**src/rtl/matrix_writer.sv**
```systemverilog
// matrix_writer
//   Stores one matrix into a fixed-size slot of the shared matrix BRAM.
//   Slot layout (base = matrix_id * BLOCK_SIZE, truncated to ADDR_WIDTH):
//     base+0 = {rows, cols, 16'h0000}
//     base+1 = name[63:32]
//     base+2 = name[31:0]
//     base+3 + r*cols + c = element (r, c), row-major
//   The header is taken in the single start cycle and three metadata words
//   are written. Elements then arrive over a valid/ready stream, and each one
//   is written to BRAM in the cycle it is accepted.
//
// Optional feature macro: MATRIX_WRITER_BOUNDS_CHECK_EN
//   When defined, a start is rejected (error pulse, no writes) if the
//   element count does not fit the slot or the slot does not fit the BRAM.
//   When undefined, error is tied low and addresses wrap modulo 2**ADDR_WIDTH.
//
// Ports
//   clk, rst_n            clock, asynchronous active-low reset
//   start, abort          request (sampled in IDLE) / return-to-IDLE
//   matrix_id, rows,      header, sampled with start
//   cols, name
//   data_in, data_valid   element stream in
//   data_ready            high in WR_DATA
//   busy, done, error     status (done/error are one-cycle pulses)
//   bram_we, bram_addr,   BRAM write port; addr/din are 0 outside writes
//   bram_din
module matrix_writer #(
  parameter int BLOCK_SIZE = 1152,
  parameter int ADDR_WIDTH = 14
) (
  input  logic                  clk,
  input  logic                  rst_n,
  input  logic                  start,
  input  logic                  abort,
  input  logic [2:0]            matrix_id,
  input  logic [7:0]            rows,
  input  logic [7:0]            cols,
  input  logic [63:0]           name,
  input  logic [31:0]           data_in,
  input  logic                  data_valid,
  output logic                  data_ready,
  output logic                  busy,
  output logic                  done,
  output logic                  error,
  output logic                  bram_we,
  output logic [ADDR_WIDTH-1:0] bram_addr,
  output logic [31:0]           bram_din
);

  typedef enum logic [2:0] {
    IDLE,
    WR_META_0,
    WR_META_1,
    WR_META_2,
    WR_DATA,
    DONE_STATE,
    ERR_STATE
  } state_t;

  state_t                state, state_nxt;
  logic [2:0]            id_q;
  logic [7:0]            rows_q;
  logic [7:0]            cols_q;
  logic [63:0]           name_q;
  logic [7:0]            row_cnt;
  logic [7:0]            col_cnt;
  logic [ADDR_WIDTH-1:0] cur_addr;
  logic [31:0]           base_full;
  logic [ADDR_WIDTH-1:0] base;
  logic                  reject;
  logic                  col_last;
  logic                  row_last;

  // Slot base from the latched ID; the product is truncated to the BRAM width.
  assign base_full = 32'(id_q) * 32'(BLOCK_SIZE);
  assign base      = base_full[ADDR_WIDTH-1:0];

  assign col_last = (col_cnt == cols_q - 8'd1);
  assign row_last = (row_cnt == rows_q - 8'd1);

`ifdef MATRIX_WRITER_BOUNDS_CHECK_EN
  logic [15:0] req_elems;
  logic [63:0] req_end;

  // Checked against the live request inputs, since the decision is made
  // in the same cycle that start is sampled.
  assign req_elems = 16'(rows) * 16'(cols);
  assign req_end   = 64'(matrix_id) * 64'(BLOCK_SIZE) + 64'(BLOCK_SIZE);
  assign reject    = (32'(req_elems) > 32'(BLOCK_SIZE - 3)) ||
                     (req_end > (64'd1 << ADDR_WIDTH));
  assign error     = (state == ERR_STATE) && !abort;
`else
  assign reject    = 1'b0;
  assign error     = 1'b0;
`endif

  always_comb begin
    state_nxt  = state;
    data_ready = 1'b0;
    busy       = (state != IDLE);
    done       = 1'b0;
    bram_we    = 1'b0;
    bram_addr  = '0;
    bram_din   = '0;
    unique case (state)
      IDLE: begin
        if (start) state_nxt = reject ? ERR_STATE : WR_META_0;
      end
      WR_META_0: begin
        bram_we   = 1'b1;
        bram_addr = base;
        bram_din  = {rows_q, cols_q, 16'h0000};
        state_nxt = WR_META_1;
      end
      WR_META_1: begin
        bram_we   = 1'b1;
        bram_addr = base + ADDR_WIDTH'(1);
        bram_din  = name_q[63:32];
        state_nxt = WR_META_2;
      end
      WR_META_2: begin
        bram_we   = 1'b1;
        bram_addr = base + ADDR_WIDTH'(2);
        bram_din  = name_q[31:0];
        // Empty matrices still get a header but accept no elements.
        state_nxt = (rows_q == 8'd0 || cols_q == 8'd0) ? DONE_STATE : WR_DATA;
      end
      WR_DATA: begin
        data_ready = 1'b1;
        if (data_valid) begin
          bram_we   = 1'b1;
          bram_addr = cur_addr;
          bram_din  = data_in;
          if (row_last && col_last) state_nxt = DONE_STATE;
        end
      end
      DONE_STATE: begin
        done      = 1'b1;
        state_nxt = IDLE;
      end
      ERR_STATE: begin
        state_nxt = IDLE;
      end
      default: begin
        state_nxt = IDLE;
      end
    endcase
    // Abort wins over everything: no write and no pulse this cycle.
    if (abort) begin
      state_nxt = IDLE;
      bram_we   = 1'b0;
      bram_addr = '0;
      bram_din  = '0;
      done      = 1'b0;
    end
  end

  always_ff @(posedge clk or negedge rst_n) begin
    if (!rst_n) begin
      state    <= IDLE;
      id_q     <= '0;
      rows_q   <= '0;
      cols_q   <= '0;
      name_q   <= '0;
      row_cnt  <= '0;
      col_cnt  <= '0;
      cur_addr <= '0;
    end else begin
      state <= state_nxt;
      if (state == IDLE && start) begin
        id_q   <= matrix_id;
        rows_q <= rows;
        cols_q <= cols;
        name_q <= name;
      end
      if (state == WR_META_2) begin
        row_cnt  <= '0;
        col_cnt  <= '0;
        cur_addr <= base + ADDR_WIDTH'(3);
      end
      if (state == WR_DATA && data_valid && !abort) begin
        cur_addr <= cur_addr + ADDR_WIDTH'(1);
        if (col_last) begin
          col_cnt <= '0;
          row_cnt <= row_cnt + 8'd1;
        end else begin
          col_cnt <= col_cnt + 8'd1;
        end
      end
    end
  end

endmodule

```
**config.mk**
```make
export PLATFORM = asap7
export DESIGN_NAME = matrix_writer
export DESIGN_NICKNAME = d
export VERILOG_FILES = /design/src/rtl/matrix_writer.sv
export SDC_FILE = /design/constraint.sdc
export NUM_CORES = 1
export LEC_CHECK = 0
export BUFFER_PORTS_ARGS = -buffer_cell BUFx2_ASAP7_75t_R
export CORE_MARGIN = 0.75
export CORE_UTILIZATION = 23
export CORNER = TC
export CTS_BUF_LIST = BUFx8_ASAP7_75t_R BUFx16f_ASAP7_75t_R
export CTS_CLUSTER_DIAMETER = 8
export DETAILED_ROUTE_END_ITERATION = 10
export GPL_TIMING_DRIVEN = 0
export PLACE_DENSITY = 0.4
export SYNTH_ARGS = -nofsm -noshare
export SYNTH_HDL_FRONTEND = slang
export SYNTH_SLANG_ARGS = --single-unit
```
**constraint.sdc**
```tcl
# times in ps, capacitances in fF
create_clock -name clk -period 341 [get_ports clk]
set_input_delay 34.1 -clock clk [delete_from_list [all_inputs] [get_ports clk]]
set_output_delay 34.1 -clock clk [all_outputs]
set_load 1 [all_outputs]
```
==> key figures <==
Outcome
  • Outcome: finished with violations
  • Violated checks: setup timing

Setup path
  • FF-to-FF setup slack: between 10 and 15 ps
  • Worst endpoint required time: 307 ps
  • RR Endpoint: state[0]$_DFFE_PN0P_
  • CP Capture Type: output port
  • WS Path Type: reg2out
  • CP Launch Type: flop
  • Arr. time, crit path: 341 ps
  • R2R Path Start: rows_q[1]$_DFFE_PN0P_
  • Reg2Reg Depth: 6
  • Worst-path fanout max: 7

Power
  • Cell area power density: 11400 mW/mm2
  • Maximum vdd drop: 4.67 mV
  • Static Leak: 0.121 uW

Placement
  • Placed cells: 1157
  • Input/output buffers: 168
  • DP Wirelength: 2.30 mm
  • Placer Congestion: 0.549

Clocking
  • H-tree lvl count: 4
  • Reg clk slew, reported paths: about 12 ps
  • Max Root-Sink Buffers: 2
  • CTS tree: done
  • Clock root buffer: BUFx8
  • Sink Count: 116
  • TritonCTS Buffers: 17
  • Clk Latency, worst-skew pair: 79 ps

Route
  • Routed vias: 8764
  • Routed len/inst: 2.24 um
  • DRC viols: 0
  • Number of DRC markers in iteration 0: 114
  • Avg Vias per Cell: 6.32
  • Routed WL: 3.10 mm
  • Antenna-violating nets left: 0
  • Pre-antenna DRT Iters: 3

Die
  • Core area: 433 um2
  • Initial Util: between 20% and 30%
  • DIE WIDTH: around 22 um
  • I/O pins: 171
  • Num rows: 77
  • Die height: 22.4 um
  • Die area: about 500 um2

Layout
  • Area Overhead vs Synth: 47.1%
  • Proportion of layout cells with a drive suffix above 1: 45.5%
  • Final nets: 1344
  • Antenna cells: 0
  • Fillers: 2256
  • Final Non-Filler Cells: approximately 1400

Timing
  • Final setup violation count: 47
  • Setup slack after layout: -34.2 ps
  • Hold_ws: 5.37 ps
  • Final Skew: 6.75 ps
  • Fraction of the cycle the final worst path needs: 110%
  • Fmax: 2.67 GHz
  • RSZ-0062 raised after global routing: true
  • Worst slew pin tran: 135 ps
  • Count of pins over their slew limit: 0
  • Max_slew headroom: approximately 58%
  • Min Tclk post-route: 375 ps
  • Final hold vios: 0

Global route
  • GRT Util Overall: around 7.6%
  • First-pass GRT wire length: 4.73 mm
  • M4 usage in global routing: 1.97%
  • M2 global-route usage: between 10% and 20%
  • Grt total ovfl: 0
  • GR Layer Usage M3: 16.1%
  • GRT busiest layer: M2
  • Vias in the first global route: 8667
  • Largest net degree at the start of global routing: 35

Logic synthesis
  • Synth warn: 1
  • Synth top area cells: DFFASRHQNx1, AO21x1, NOR2x1
  • Top cell type's share of synthesized area: 43.8%
  • Seq cells post-synth: 116
  • Synthesized area: 100 um2
  • Post-synthesis sequential area ratio: 43.8%
  • Synth cell types: 37
  • Syn Inst Count: 718
  • Ys flop type: DFFASRHQNx1
  • Post-synth ARST share: 100%
  • Syn_area_per_cell: 0.140 um2
  • Synth area leader: DFFASRHQNx1

Worst hold path
  • WHS Endpoint: name_q[7]$_DFFE_PN0P_
  • HP Start: name[7]
  • HP Class: in2reg
  • Hold path cells: 5

Flow run
  • Max-Cap Viols: 0
-- worst max-delay path, cell delays in order, from the launching register on --
cell         delay, ps
DFFASRHQNx1         59
BUFx6f              25
AND2x4              20
AND2x4              19
AND3x4              32
BUFx12f             22
BUFx12f             18
AO222x2             41
BUFx3               20
-- through the flow --
stage / setup TNS (ps) / total power (uW) / area, um2 / worst slack, ps / utilization (%)
6_report: -1105 / 1670 / 147 / -34.2 / 34.0
5_1_grt: -1737 / 1740 / 147 / -46.5 / 34.0
4_1_cts: -1284 / 1680 / 146 / -37.1 / 33.7
3_5_place_dp: -290 / 1060 / 123 / -33.9 / 28.3
3_3_place_gp: -289 / 1060 / 122 / -33.7 / 28.2
2_1_floorplan: 0 / 950 / 105 / 27.4 / -
-- synthesized netlist by cell type, drive strengths merged (2+ instances only) --
cell type	n
XOR2	10
NAND2	30
AO221	2
OR5	3
AND3	17
INV	50
OR2	7
AO32	26
AO222	11
AO21	120
OAI22	8
OAI21	30
OR3	37
AND2	41
NOR3	3
NOR2	99
XNOR2	17
AND4	5
OA21	10
DFFASRHQN	116
AOI21	5
OR4	3
BUF	55
AND5	4
OA211	3
-- per-layer routing --
metal | wire (um) | share of wire [%]
M7 | 0 | 0
M6 | 0 | 0
M5 | 96 | 3.1
M4 | 125 | 4.0
M3 | 1570 | 51
M2 | 1310 | 42
-- flip-flops by register name (all words and copies together) (netlist names) --
signal and flops:
col_cnt 8, rows_q 8, name_q 64, cur_addr 14
row_cnt 8, state 3, id_q 3, cols_q 8
-- cells by family (layout without fill, tap and decap cells) --
kind of cell    Yosys count  count (layout)  share of synthesized area [%]
other cells               2             117                         0.0872
xor+xnor                 27              27                           4.33
compound gates          218             218                           22.8
simple gates            250             250                           22.5
flops                   116             116                           43.8
buf+inv                 105             504                           6.41
-- how the worst max path moves through the flow --
stage	endpoint	from	cells after the start
after CTS	bram_din[11]	state[1]$_DFFE_PN0P_	7
after floorplan	state[0]$_DFFE_PN0P_	cols_q[0]$_DFFE_PN0P_	7
after detailed placement	bram_din[9]	state[0]$_DFFE_PN0P_	8
after global routing	bram_din[11]	state[1]$_DFFE_PN0P_	8
final	bram_din[10]	state[1]$_DFFE_PN0P_	8
after global placement	bram_din[13]	state[0]$_DFFE_PN0P_	8
-- power by group --
| group | switching [uW] | leakage, uW | internal, uW |
|---|---|---|---|
| Combinational | 250 | 0.0919 | 313 |
| Clock | 192 | 0.00955 | 364 |
| Sequential | 93.2 | 0.0193 | 461 |
-- placed cells by master, fill, tap and decap left out, types with 2 or more instances in the layout --
cell,count
BUFx6f,15
OAI21x1,30
OR4x1,3
AO21x1,120
AND2x4,2
AO32x1,26
OR5x1,3
OR2x2,7
OAI22x1,8
BUFx4,2
NOR3x1,3
BUFx12f,7
AND2x2,39
OA21x2,10
AOI21x1,5
OR3x1,37
AND4x1,5
AND3x1,15
DFFASRHQNx1,116
AND3x4,2
TIEHIx1,116
BUFx8,4
BUFx16f,18
NOR2x2,5
XOR2x2,10
NOR2x1,94
AO221x1,2
BUFx2,343
INVx1,49
BUFx3,57
INVx2,5
XNOR2x2,16
OA211x2,3
AO222x2,11
AND5x1,4
NAND2x1,30
-- cell type report --
type / count / area, um2 / area share, %
timing repair buffer: 372 / 29.1 / 19.8
tap: 154 / 4.49 / 3.04
buffer: 55 / 5.83 / 3.95
clock inverter: 7 / 0.437 / 0.297
multi-input combinational: 495 / 50.4 / 34.2
tie: 117 / 5.12 / 3.47
clock buffer: 20 / 5.83 / 3.95
inverter: 50 / 2.27 / 1.54
sequential: 116 / 44.0 / 29.8
-- repair_timing --
item,4_1_cts,5_1_grt
hold buffers,169,0
setup endpoints to repair,50,49
resized for setup,87,7
pin swaps,16,9
cloned,3,0
setup buffers,16,14
endpoints found under the hold margin,134,0
No activity file was read; power rests on OpenSTA's default activity.
